--- config.mk ---
export PLATFORM = asap7
export DESIGN_NAME = day6_rr_arbiter_4req
export DESIGN_NICKNAME = d
export VERILOG_FILES = /design/src/rtl/day6_rr_arbiter_4req.sv
export SDC_FILE = /design/constraint.sdc
export NUM_CORES = 1
export LEC_CHECK = 0
export BUFFER_PORTS_ARGS = -buffer_cell BUFx3_ASAP7_75t_R
export CORE_AREA = 1 1 7.2 6.2
export CORNER = WC
export DETAILED_ROUTE_END_ITERATION = 8
export DIE_AREA = 0 0 8.2 7.2
export GPL_ROUTABILITY_DRIVEN = 1
export SLEW_MARGIN = 0
export SYNTH_ARGS = -nofsm -noshare
export SYNTH_HDL_FRONTEND = slang
export SYNTH_SLANG_ARGS = --single-unit
export TNS_END_PERCENT = 5
--- constraint.sdc ---
# times in ps, capacitances in fF
create_clock -name clk -period 810 [get_ports clk]
set_input_delay 121.5 -clock clk [delete_from_list [all_inputs] [get_ports clk]]
set_output_delay 121.5 -clock clk [all_outputs]
set_load 1 [all_outputs]
--- src/rtl/day6_rr_arbiter_4req.sv ---
// Four-requester round-robin arbiter with bounded hold time.
// Registered grant index drives a decoded one-hot grant bus.
module day6_rr_arbiter_4req #(
    parameter int MAX_HOLD = 8
) (
    input  logic       clk,
    input  logic       rst,
    input  logic       en,
    input  logic [3:0] req,
    input  logic       done,
    output logic [3:0] gnt,
    output logic [1:0] gnt_idx,
    output logic       gnt_valid,
    output logic       timeout
);

    localparam int CW = $clog2(MAX_HOLD);
    localparam logic [CW-1:0] HOLD_LAST = CW'(MAX_HOLD - 1);

    typedef enum logic {IDLE, GRANT} state_t;

    state_t        state, state_nxt;
    logic [1:0]    ptr, ptr_nxt;
    logic [1:0]    idx_nxt;
    logic [CW-1:0] hold_cnt, hold_nxt;
    logic          valid_nxt, timeout_nxt;
    logic [3:0]    gnt_nxt;

    logic [1:0]    sel_idx;
    logic          sel_hit;
    logic          at_limit, owner_drop, release_now;

    assign at_limit    = (hold_cnt == HOLD_LAST);
    assign owner_drop  = !req[gnt_idx];
    assign release_now = done || owner_drop || at_limit;

    // Walk from the farthest offset back to ptr so the nearest requester wins.
    always_comb begin
        sel_idx = ptr;
        sel_hit = 1'b0;
        for (int k = 3; k >= 0; k--) begin
            if (req[ptr + 2'(k)]) begin
                sel_idx = ptr + 2'(k);
                sel_hit = 1'b1;
            end
        end
    end

    always_comb begin
        state_nxt   = state;
        ptr_nxt     = ptr;
        idx_nxt     = gnt_idx;
        hold_nxt    = hold_cnt;
        valid_nxt   = gnt_valid;
        timeout_nxt = 1'b0;
        case (state)
            IDLE: begin
                if (en && sel_hit) begin
                    state_nxt = GRANT;
                    idx_nxt   = sel_idx;
                    valid_nxt = 1'b1;
                    hold_nxt  = '0;
                end
            end
            GRANT: begin
                if (release_now) begin
                    state_nxt   = IDLE;
                    valid_nxt   = 1'b0;
                    ptr_nxt     = gnt_idx + 2'd1;
                    // A forced release only counts when nothing else ended the grant.
                    timeout_nxt = at_limit && !done && !owner_drop;
                end else begin
                    hold_nxt = hold_cnt + 1'b1;
                end
            end
            default: state_nxt = IDLE;
        endcase
        gnt_nxt = valid_nxt ? (4'b0001 << idx_nxt) : 4'b0000;
    end

    always_ff @(posedge clk) begin
        if (rst) begin
            state     <= IDLE;
            ptr       <= 2'd0;
            gnt_idx   <= 2'd0;
            hold_cnt  <= '0;
            gnt_valid <= 1'b0;
            timeout   <= 1'b0;
            gnt       <= 4'b0000;
        end else begin
            state     <= state_nxt;
            ptr       <= ptr_nxt;
            gnt_idx   <= idx_nxt;
            hold_cnt  <= hold_nxt;
            gnt_valid <= valid_nxt;
            timeout   <= timeout_nxt;
            gnt       <= gnt_nxt;
        end
    end

endmodule

==> impl_metrics.tcl, run 1 <==
set metrics [dict create \
    m3_usage 0.0844 \
    critPathSlowestCell "DFFHQNx1" \
    power_switching_uw 11.1 \
    cts_setup_buffers 0 \
    ant_nets 0 \
    cts.sinks 14 \
    placementRows 18 \
    portBuffers 15 \
    grtUsagem2 0.0907 \
    critPathMaxStageDelay_ps 124 \
    cts_tree "done" \
    overflow 0 \
    synth_xor_xnor_area_share 0.0136 \
    period_minus_slack_ps 439 \
    ys_types 25 \
    r2r-start "gnt_idx[0]" \
    cp-end-kind "flip-flop" \
    n_antenna_cell 0 \
    boundaryPins 16 \
    grt_first_pass_wirelength_um 326 \
    switching_share 0.292 \
    seqPwrFrac 0.488 \
    internal_power_uw 26.8 \
    cts_made_buffers 3 \
    whs_path_depth 2 \
    synth_comb_area_leader "simple AND/OR/NAND/NOR gates" \
    final_cells 148 \
    die_area_sq_um 59.0 \
    grt_start_max_net_pins 9 \
    dr.pass1.iters 4 \
    routed_via_density 5.76 \
    ctsHoldBuffers 0 \
    min_from "rst" \
    finalNetCount 121 \
    core_area_sq_um 29.9 \
    vias 853 \
    routed_wl_um 188 \
    wl_m2_um 79 \
    route.detailed.drc 0 \
    grt_pass1_vias 807 \
    dr_wl_m4_um 16 \
    clk_path_buf_depth 2 \
    gr-max-usage-layer "M2" \
    wl_m3_um 85 \
    syn_to_final_growth_pct 17.2 \
    finalSetupViolCount 0 \
    synth_nets 107 \
    dieWidth_um 8.20 \
    cts-root-buf "BUFx2" \
    leakage_nw 157 \
    synth_compound_area_frac 0.173 \
    comb_power_share 0.251 \
    start_util 0.393 \
    die_h_um 7.20 \
    netlist_area_sq_um 11.8 \
    hold_violations 0 \
    max_cap_viol_count 0 \
    crit_chain "NAND2x1, OA211x2, OR4x2, OA21x2, OR3x1, AOI21x1" \
    crit_type "flip-flop to flip-flop" \
    avgSynthCellArea_sq_um 0.119 \
    r2r-end "hold_cnt[0]" \
    power_density_nw_per_um2 2770 \
    max_slew_margin 0.660 \
    rsz0062_at_grt "no" \
    synth_seq_cells 14 \
    ys_warn_count 1 \
    wl_per_cell_um 1.27 \
    fin_crit_sh 0.542 \
    drv_slew 0 \
    worstSetupStartpointType "flip-flop" \
    cts_resized 0 \
    drive_gt1_frac 0.286 \
    hold_end "hold_cnt[1]" \
    r2r_slack_ps 371 \
    ff2ff_path_depth 6 \
    hold_class "input pin to flip-flop" \
    peakVddDrop_v 0.000696 \
    timing.fmax_mhz 2280 \
    synthCells 99 \
    dpl.hpwl_um 151 \
    crit_arrival_ps 481 \
    required_ps 852 \
    clkLatencyLatePin_ps 63 \
    drtIter0Drc 21 \
    tightest_slew_ps 109 \
    cts.clk_slew.worst_paths_ps 40 \
    setup_tns_ps 0 \
    synth-simple-area-share 0.341 \
    status "finished, final reports clean" \
    power_frac_clock 0.260 \
    routabilityCongestion 0.459 \
    skew_ps 4.62 \
    seq_area_frac_synth 0.347 \
    cts_max_level 1 \
    critPathMaxFanout 8 \
    synthAdderAreaFrac 0 \
    dpl.cell_count 144 \
    globalRoutem4Util 0.0259 \
    track_usage 0.0435 \
]
[cell families (layout without fill, tap and decap cells)]
kind of cell,count (synthesis),count (layout)
AND/OR/NAND/NOR,42,42
buffers and inverters,24,37
XOR/XNOR,1,1
AO/OA/AOI/OAI,18,18
flip-flops,14,14
[layer usage]
layer / vias to the layer above / share of wire
M2: 448 / 0.42
M4: 12 / 0.085
M5: 0 / 0.037
M6: 0 / 0
M7: - / 0
M1: 359 / -
M3: 34 / 0.45
[cell type report]
class	instances	area [sq um]
fill	156	16.1
sequential	14	4.08
clock buffer	4	0.335
multi-input combinational	61	6.21
tap	36	1.05
timing repair buffer	15	1.31
inverter	18	0.802
[cells in the mapped netlist]
cell type,number,share of area
AND2x2,4,0.030
AND3x1,4,0.030
AND4x1,4,0.035
AO21x1,5,0.037
AO221x2,1,0.014
AO32x1,1,0.0099
AOI211x1,1,0.015
AOI21x1,3,0.030
BUFx2,2,0.012
BUFx3,1,0.0074
BUFx6f,3,0.037
DFFHQNx1,14,0.35
INVx1,17,0.063
INVx2,1,0.0050
NAND2x1,7,0.052
NAND3x1,1,0.014
NOR2x1,9,0.067
NOR3x1,1,0.014
OA211x2,4,0.040
OA21x2,1,0.0087
OAI21x1,2,0.020
OR3x1,4,0.030
OR4x1,7,0.061
OR4x2,1,0.0099
XOR2x2,1,0.014
[registers in the layout (all words and copies together) (netlist names)]
| name | cells |
|---|---|
| gnt | 4 |
| gnt_idx | 2 |
| gnt_valid | 1 |
| hold_cnt | 3 |
| ptr | 2 |
| state | 1 |
| timeout | 1 |
[critical path: cells and delay by family (launching register included)]
kind	cells	cell delay [ps]
and+or+nand+nor	3	161
DFF	1	124
AOI/OAI and AO/OA	3	131
[placed cells by master (no fill, tap or decap), types with 2 or more instances in the layout]
cell type and instances:
INVx1 17, BUFx3 15, DFFHQNx1 14, NOR2x1 9
OR4x1 7, NAND2x1 7, AO21x1 5, AND4x1 4
AND3x1 4, AND2x2 4, OR3x1 4, OA211x2 4
AOI21x1 3, BUFx2 3, OAI21x1 2
[metrics by stage]
stage | power, mW | setup WS [ps] | instance area [sq um] | hold WS [ps] | utilization
floorplan | 0.0273 | 372 | 11.8 | 82.7 | -
global placement | 0.0289 | 351 | 13.5 | 86.2 | 0.450
detailed placement | 0.0289 | 347 | 13.5 | 85.7 | 0.450
CTS | 0.0384 | 369 | 13.8 | 79.0 | 0.461
global route | 0.0395 | 356 | 13.8 | 77.7 | 0.461
finish | 0.0381 | 371 | 13.8 | 80.2 | 0.461
[how the worst max path moves through the flow]
| stage | startpoint | endpoint | cells after the start |
|---|---|---|---|
| after floorplan | req[2] | hold_cnt[0] | 7 |
| after global placement | req[1] | hold_cnt[0] | 7 |
| after detailed placement | req[2] | hold_cnt[0] | 7 |
| after CTS | gnt_idx[0] | hold_cnt[0] | 6 |
| after global routing | gnt_idx[0] | hold_cnt[0] | 6 |
| final | gnt_idx[0] | hold_cnt[0] | 6 |
[power groups by stage]
stage	logic (mW)	clock network, mW	registers (mW)
5_1_grt	0.0101	0.0107	0.0187
6_report	0.00958	0.00993	0.0186
2_1_floorplan	0.00854	0	0.0188
3_5_place_dp	0.00962	0	0.0193
3_3_place_gp	0.00960	0	0.0193
4_1_cts	0.00966	0.0101	0.0187
(Power assumes the default switching activity.)
==> run 2: changes to the inputs <==
ABC_AREA = 1   (was default)
CORE_AREA = 1 1 8.6 7.3   (was 1 1 7.2 6.2)
DIE_AREA = 0 0 9.6 8.3   (was 0 0 8.2 7.2)
clock period = 420 ps   (was 810 ps; I/O delays follow)
==> impl_metrics.tcl, run 2 <==
set metrics [dict create \
    synth_nets 165 \
    overflow 0 \
    r2r-end "gnt[2]" \
    cp_common_cell "AOI21x1" \
    max_slew_margin 0.704 \
    cts_tree "done" \
    vias 1252 \
    dr.pass1.iters 2 \
    internal_power_uw 65.2 \
    wl_per_cell_um 1.29 \
    routed_via_density 5.28 \
    start_util 0.375 \
    crit_family "compound AO/OA/AOI/OAI gates" \
    dpl.hpwl_um 269 \
    drtIter0Drc 8 \
    synth_seq_cells 14 \
    finalSetupViolCount 0 \
    tightest_slew_ps 94.8 \
    power_switching_uw 42.6 \
    core_area_sq_um 46.9 \
    placed_cell_area_sq_um 20.5 \
    critPathMaxStageDelay_ps 94 \
    status "finished, final reports clean" \
    largest_reg_flops 4 \
    hold_end "gnt_idx[0]" \
    crit_arrival_ps 451 \
    cts.clk_slew.worst_paths_ps 40 \
    die_h_um 8.30 \
    largest_registers "gnt (4), hold_cnt (3)" \
    synth.most_common_cell "NAND2x1" \
    n_antenna_cell 0 \
    grt_first_pass_wirelength_um 522 \
    critPathMaxFanout 7 \
    holdWs_ps 18.8 \
    hold_class "input pin to flip-flop" \
    cts_made_buffers 3 \
    r2r_slack_ps 11 \
    peakVddDrop_v 0.00196 \
    stdcell_area_sq_um 21.7 \
    routabilityCongestion 0.515 \
    ff2ff_path_depth 9 \
    synthCells 157 \
    boundaryPins 16 \
    p_total_uw 108 \
    grt_start_max_net_pins 16 \
    finalNetCount 200 \
    route.detailed.drc 0 \
    worstSetupStartpointType "flip-flop" \
    dieWidth_um 9.60 \
    grt_pass1_vias 1208 \
    cts.sinks 14 \
    fin_ws_ps 10.5 \
    seq_area_frac_synth 0.232 \
    cts-root-buf "BUFx2" \
    critPathSlowestCell "DFFHQNx1" \
    required_ps 462 \
    period_minus_slack_ps 409 \
    cp-end-kind "flip-flop" \
    crit_cells 9 \
    synth_top_area_share 0.232 \
    placementRows 23 \
    switching_share 0.394 \
    crit_chain "BUFx6f, BUFx6f, OAI21x1, NOR2x1, AOI21x1, NOR2x1, AOI21x1, NAND2x2, AOI21x1" \
    comb_power_share 0.485 \
    synthTopCellsByArea "DFFHQNx1 (23%), NAND2x1 (15%), NOR2x1 (13%)" \
    hold_violations 0 \
    routed_wl_um 306 \
    track_usage 0.0513 \
    whs_path_depth 2 \
    fin_util 0.463 \
    r2r-start "ptr[0]" \
    avgSynthCellArea_sq_um 0.112 \
    netlist_area_sq_um 17.6 \
    fin_crit_sh 0.975 \
    clk_path_buf_depth 2 \
    final_cell_mix "NAND2x1 (28), NOR2x1 (26), INVx1 (23)" \
    synthTopCellsByCount "NAND2x1 (31), NOR2x1 (26), INVx1 (24)" \
    cts_max_level 1 \
    dp_slack_ps 1.92 \
    final_common_cell "NAND2x1" \
    ant_nets 0 \
    rsz0062_at_grt "yes" \
    syn_to_final_growth_pct 23.3 \
    skew_ps 5.49 \
    ys_warn_count 1 \
    power_density_nw_per_um2 4970 \
    ctsHoldBuffers 0 \
    async_reset_ff_frac 0 \
    max_cap_viol_count 0 \
    leakage_nw 241 \
    die_area_sq_um 79.7 \
    portBuffers 15 \
    drv_slew 0 \
    seqPwrFrac 0.340 \
    largest_register "gnt" \
    cp_num_buf_inv 2 \
    yosysTopAreaCell "DFFHQNx1" \
    min_from "rst" \
    power_frac_clock 0.176 \
    ys_types 21 \
    crit_type "flip-flop to flip-flop" \
    synthFlopType "DFFHQNx1" \
    timing.fmax_mhz 2440 \
    clkLatencyLatePin_ps 63 \
    drive_gt1_frac 0.319 \
]
## run 2: cell count changes in the layout (fill, tap and decap cells not counted), sizes merged, moves of 3 or more
| cell | previous run | this run |
|---|---|---|
| AND3 | 4 | 1 |
| AO21 | 5 | 0 |
| AND2 | 4 | 8 |
| AND4 | 4 | 1 |
| OAI21 | 2 | 14 |
| NAND2 | 7 | 34 |
| OR4 | 8 | 0 |
| BUF | 19 | 38 |
| OR3 | 4 | 0 |
| NOR2 | 9 | 27 |
| INV | 18 | 26 |
| AOI21 | 3 | 18 |
| OA211 | 4 | 0 |
## run 2: metrics by stage
stage	TNS [ps]	cells
6_report	0	237
5_1_grt	-53.5	237
4_1_cts	0	230
3_5_place_dp	0	225
3_3_place_gp	0	225
2_1_floorplan	0	157
## run 2: layout make-up
| type | count | area [sq um] |
|---|---|---|
| repair buffers | 34 | 2.92 |
| well taps | 46 | 1.34 |
| fillers | 252 | 25.2 |
| multi-input cells | 113 | 11.8 |
| flip-flops and latches | 14 | 4.08 |
| inverters | 26 | 1.27 |
| clock buffers | 4 | 0.335 |
## run 2: cells by family (layout without fill, tap and decap cells)
logic type                count (synthesis)  in the layout  share of synthesized area
xor gates and xnor gates                  2              2                     0.0182
AOI/OAI and AO/OA                        39             39                      0.266
and+or+nand+nor                          72             72                      0.376
DFF                                      14             14                      0.232
buffers and inverters                    30             64                      0.109
## run 2: what timing repair did
action / CTS / global route
setup buffers: 1 / 6
resized for setup: 0 / 10
pin swaps: 1 / 10
endpoints found under the setup margin: 4 / 9
gates cloned: 0 / 1
## run 2: power by group through the flow
stage | combinational (mW) | sequential, mW | clock, mW
CTS | 0.0499 | 0.0367 | 0.0192
detailed placement | 0.0496 | 0.0379 | 0
finish | 0.0524 | 0.0367 | 0.0190
global route | 0.0554 | 0.0369 | 0.0201
floorplan | 0.0417 | 0.0378 | 0
global placement | 0.0495 | 0.0379 | 0
## run 2: how the worst max path moves through the flow
stage | end | slack (ps) | from
final | gnt[2] | 11 | ptr[0]
after global routing | gnt[2] | -12 | ptr[0]
after CTS | gnt_idx[0] | 0.5 | ptr[0]
after detailed placement | gnt[2] | 2 | ptr[0]
after global placement | gnt[2] | 3 | ptr[0]
after floorplan | gnt[3] | 13 | ptr[0]
## run 2: layer usage
metal | GRT usage | vias to the layer above | wire length [um]
M1 | - | 555 | -
M2 | 0.119 | 646 | 127
M3 | 0.101 | 42 | 149
M4 | 0.0195 | 9 | 22
M5 | 0.00934 | 0 | 7
M6 | 0 | 0 | 0
M7 | 0 | - | 0
==> run 3: changes to the inputs <==
CELL_PAD_IN_SITES_DETAIL_PLACEMENT = 0   (was default)
CELL_PAD_IN_SITES_GLOBAL_PLACEMENT = 1   (was default)
CORE_AREA = 1 1 8.1 6.9   (was 1 1 8.6 7.3)
DIE_AREA = 0 0 9.1 7.9   (was 0 0 9.6 8.3)
PLACE_DENSITY_LB_ADDON = 0.1   (was default)
==> impl_metrics.tcl, run 3 (synthesized netlist as in run 2, its figures left out) <==
set metrics [dict create \
    required_ps 463 \
    clkLatencyLatePin_ps 63 \
    ff2ff_path_depth 9 \
    largest_register "gnt" \
    grt_start_max_net_pins 12 \
    num-fill-cells 229 \
    vias 1263 \
    cp-end-kind "flip-flop" \
    status "finished, final reports clean" \
    skew_ps 4.71 \
    wl_per_cell_um 1.31 \
    drive_gt1_frac 0.332 \
    grt_first_pass_wirelength_um 511 \
    dr_wl_m4_um 28 \
    cts.sinks 14 \
    critPathMaxFanout 6 \
    tightest_slew_ps 96.2 \
    internal_power_uw 65.8 \
    overflow 0 \
    start_util 0.439 \
    fin_crit_sh 0.972 \
    power_switching_uw 43.2 \
    routed_via_density 5.44 \
    ant_nets 0 \
    die_area_sq_um 71.9 \
    power_frac_clock 0.177 \
    n_antenna_cell 0 \
    crit_type "flip-flop to flip-flop" \
    dr.pass1.iters 2 \
    max_slew_margin 0.699 \
    dieWidth_um 9.10 \
    dpl.hpwl_um 254 \
    routed_wl_um 303 \
    fin_ws_ps 11.9 \
    wl_m2_um 132 \
    hold_violations 0 \
    track_usage 0.0572 \
    wl_m3_um 137 \
    worstSetupStartpointType "flip-flop" \
    leakage_nw 246 \
    syn_to_final_growth_pct 23.7 \
    cts_tree "done" \
    switching_share 0.396 \
    drtIter0Drc 17 \
    peakVddDrop_v 0.00172 \
    hold_class "input pin to flip-flop" \
    finalNetCount 199 \
    routabilityCongestion 0.512 \
    placed_cell_area_sq_um 20.4 \
    crit_arrival_ps 451 \
    whs_path_depth 2 \
    cts_made_buffers 3 \
    clk_path_buf_depth 2 \
    route.detailed.drc 0 \
    placementRows 21 \
    cts.clk_slew.worst_paths_ps 41 \
    grt_pass1_vias 1178 \
    max_cap_viol_count 0 \
    comb_power_share 0.487 \
    die_h_um 7.90 \
    final_cell_mix "NOR2x1 (26), NAND2x1 (26), INVx1 (22)" \
    cts-root-buf "BUFx2" \
    rsz0062_at_grt "yes" \
    drv_slew 0 \
    power_density_nw_per_um2 5010 \
    timing.fmax_mhz 2450 \
    period_minus_slack_ps 408 \
    portBuffers 15 \
    boundaryPins 16 \
    seqPwrFrac 0.336 \
    largest_registers "gnt (4), hold_cnt (3)" \
    finalSetupViolCount 0 \
    cts_max_level 1 \
    largest_reg_flops 4 \
    ctsHoldBuffers 0 \
    core_area_sq_um 40.1 \
    dp_slack_ps 4.84 \
    stdcell_area_sq_um 21.8 \
]
## run 3: cell types whose count changed in the layout (fill, tap and decap cells not counted), sizes merged
cell | before | now
BUF | 38 | 37
## run 3: area by class of cell
class / count / area (sq um) / area share
flip-flops and latches: 14 / 4.08 / 0.187
multi-input cells: 113 / 11.9 / 0.546
inverters: 26 / 1.28 / 0.0588
clock buffers: 4 / 0.335 / 0.0154
well taps: 42 / 1.22 / 0.0561
repair buffers: 33 / 2.97 / 0.136
## run 3: final timing paths
check              startpoint           to  slack [ps]
setup / recovery       ptr[0]       gnt[1]          12
hold / removal            rst   gnt_idx[0]          18
setup reg to reg       ptr[0]       gnt[1]          12
hold reg to reg   hold_cnt[2]  hold_cnt[2]          79
## run 3: per-stage QoR
stage          hold slack (ps)  total power, mW  utilization  instances  TNS, ps
4_1_cts                   17.9            0.106        0.520        226        0
2_1_floorplan             75.8           0.0796            -        157        0
3_3_place_gp              78.9           0.0878        0.510        221        0
3_5_place_dp              79.2           0.0877        0.510        221        0
6_report                  18.4            0.109        0.544        232        0
5_1_grt                   16.7            0.114        0.544        232    -34.2
## run 3: what timing repair did
item,CTS,global route
resized for setup,0,12
setup endpoints to repair,1,7
pin swaps,1,16
setup buffers,1,5
gates cloned,0,1
## run 3: routing by layer
metal,share of wire,GRT usage,vias up
M5,0.017,0.00876,0
M4,0.092,0.0249,11
M7,0,0,-
M2,0.44,0.138,641
M3,0.45,0.107,58
M6,0,0,0
M1,-,-,553
## run 3: power by group through the flow
stage / Combinational (mW) / Sequential (mW) / Clock, mW
6_report: 0.0532 / 0.0367 / 0.0193
5_1_grt: 0.0560 / 0.0369 / 0.0208
4_1_cts: 0.0501 / 0.0367 / 0.0198
3_5_place_dp: 0.0497 / 0.0380 / 0
3_3_place_gp: 0.0498 / 0.0380 / 0
2_1_floorplan: 0.0417 / 0.0378 / 0
## run 3: critical path, cell delays in order, from the launching register on
cell and delay (ps):
DFFHQNx1 94, BUFx6f 46, BUFx6f 30, OAI21x1 23, NOR2x1 29, AOI21x1 53, OAI21x1 33, NOR2x2 34
NAND2x2 22, AOI21x1 21
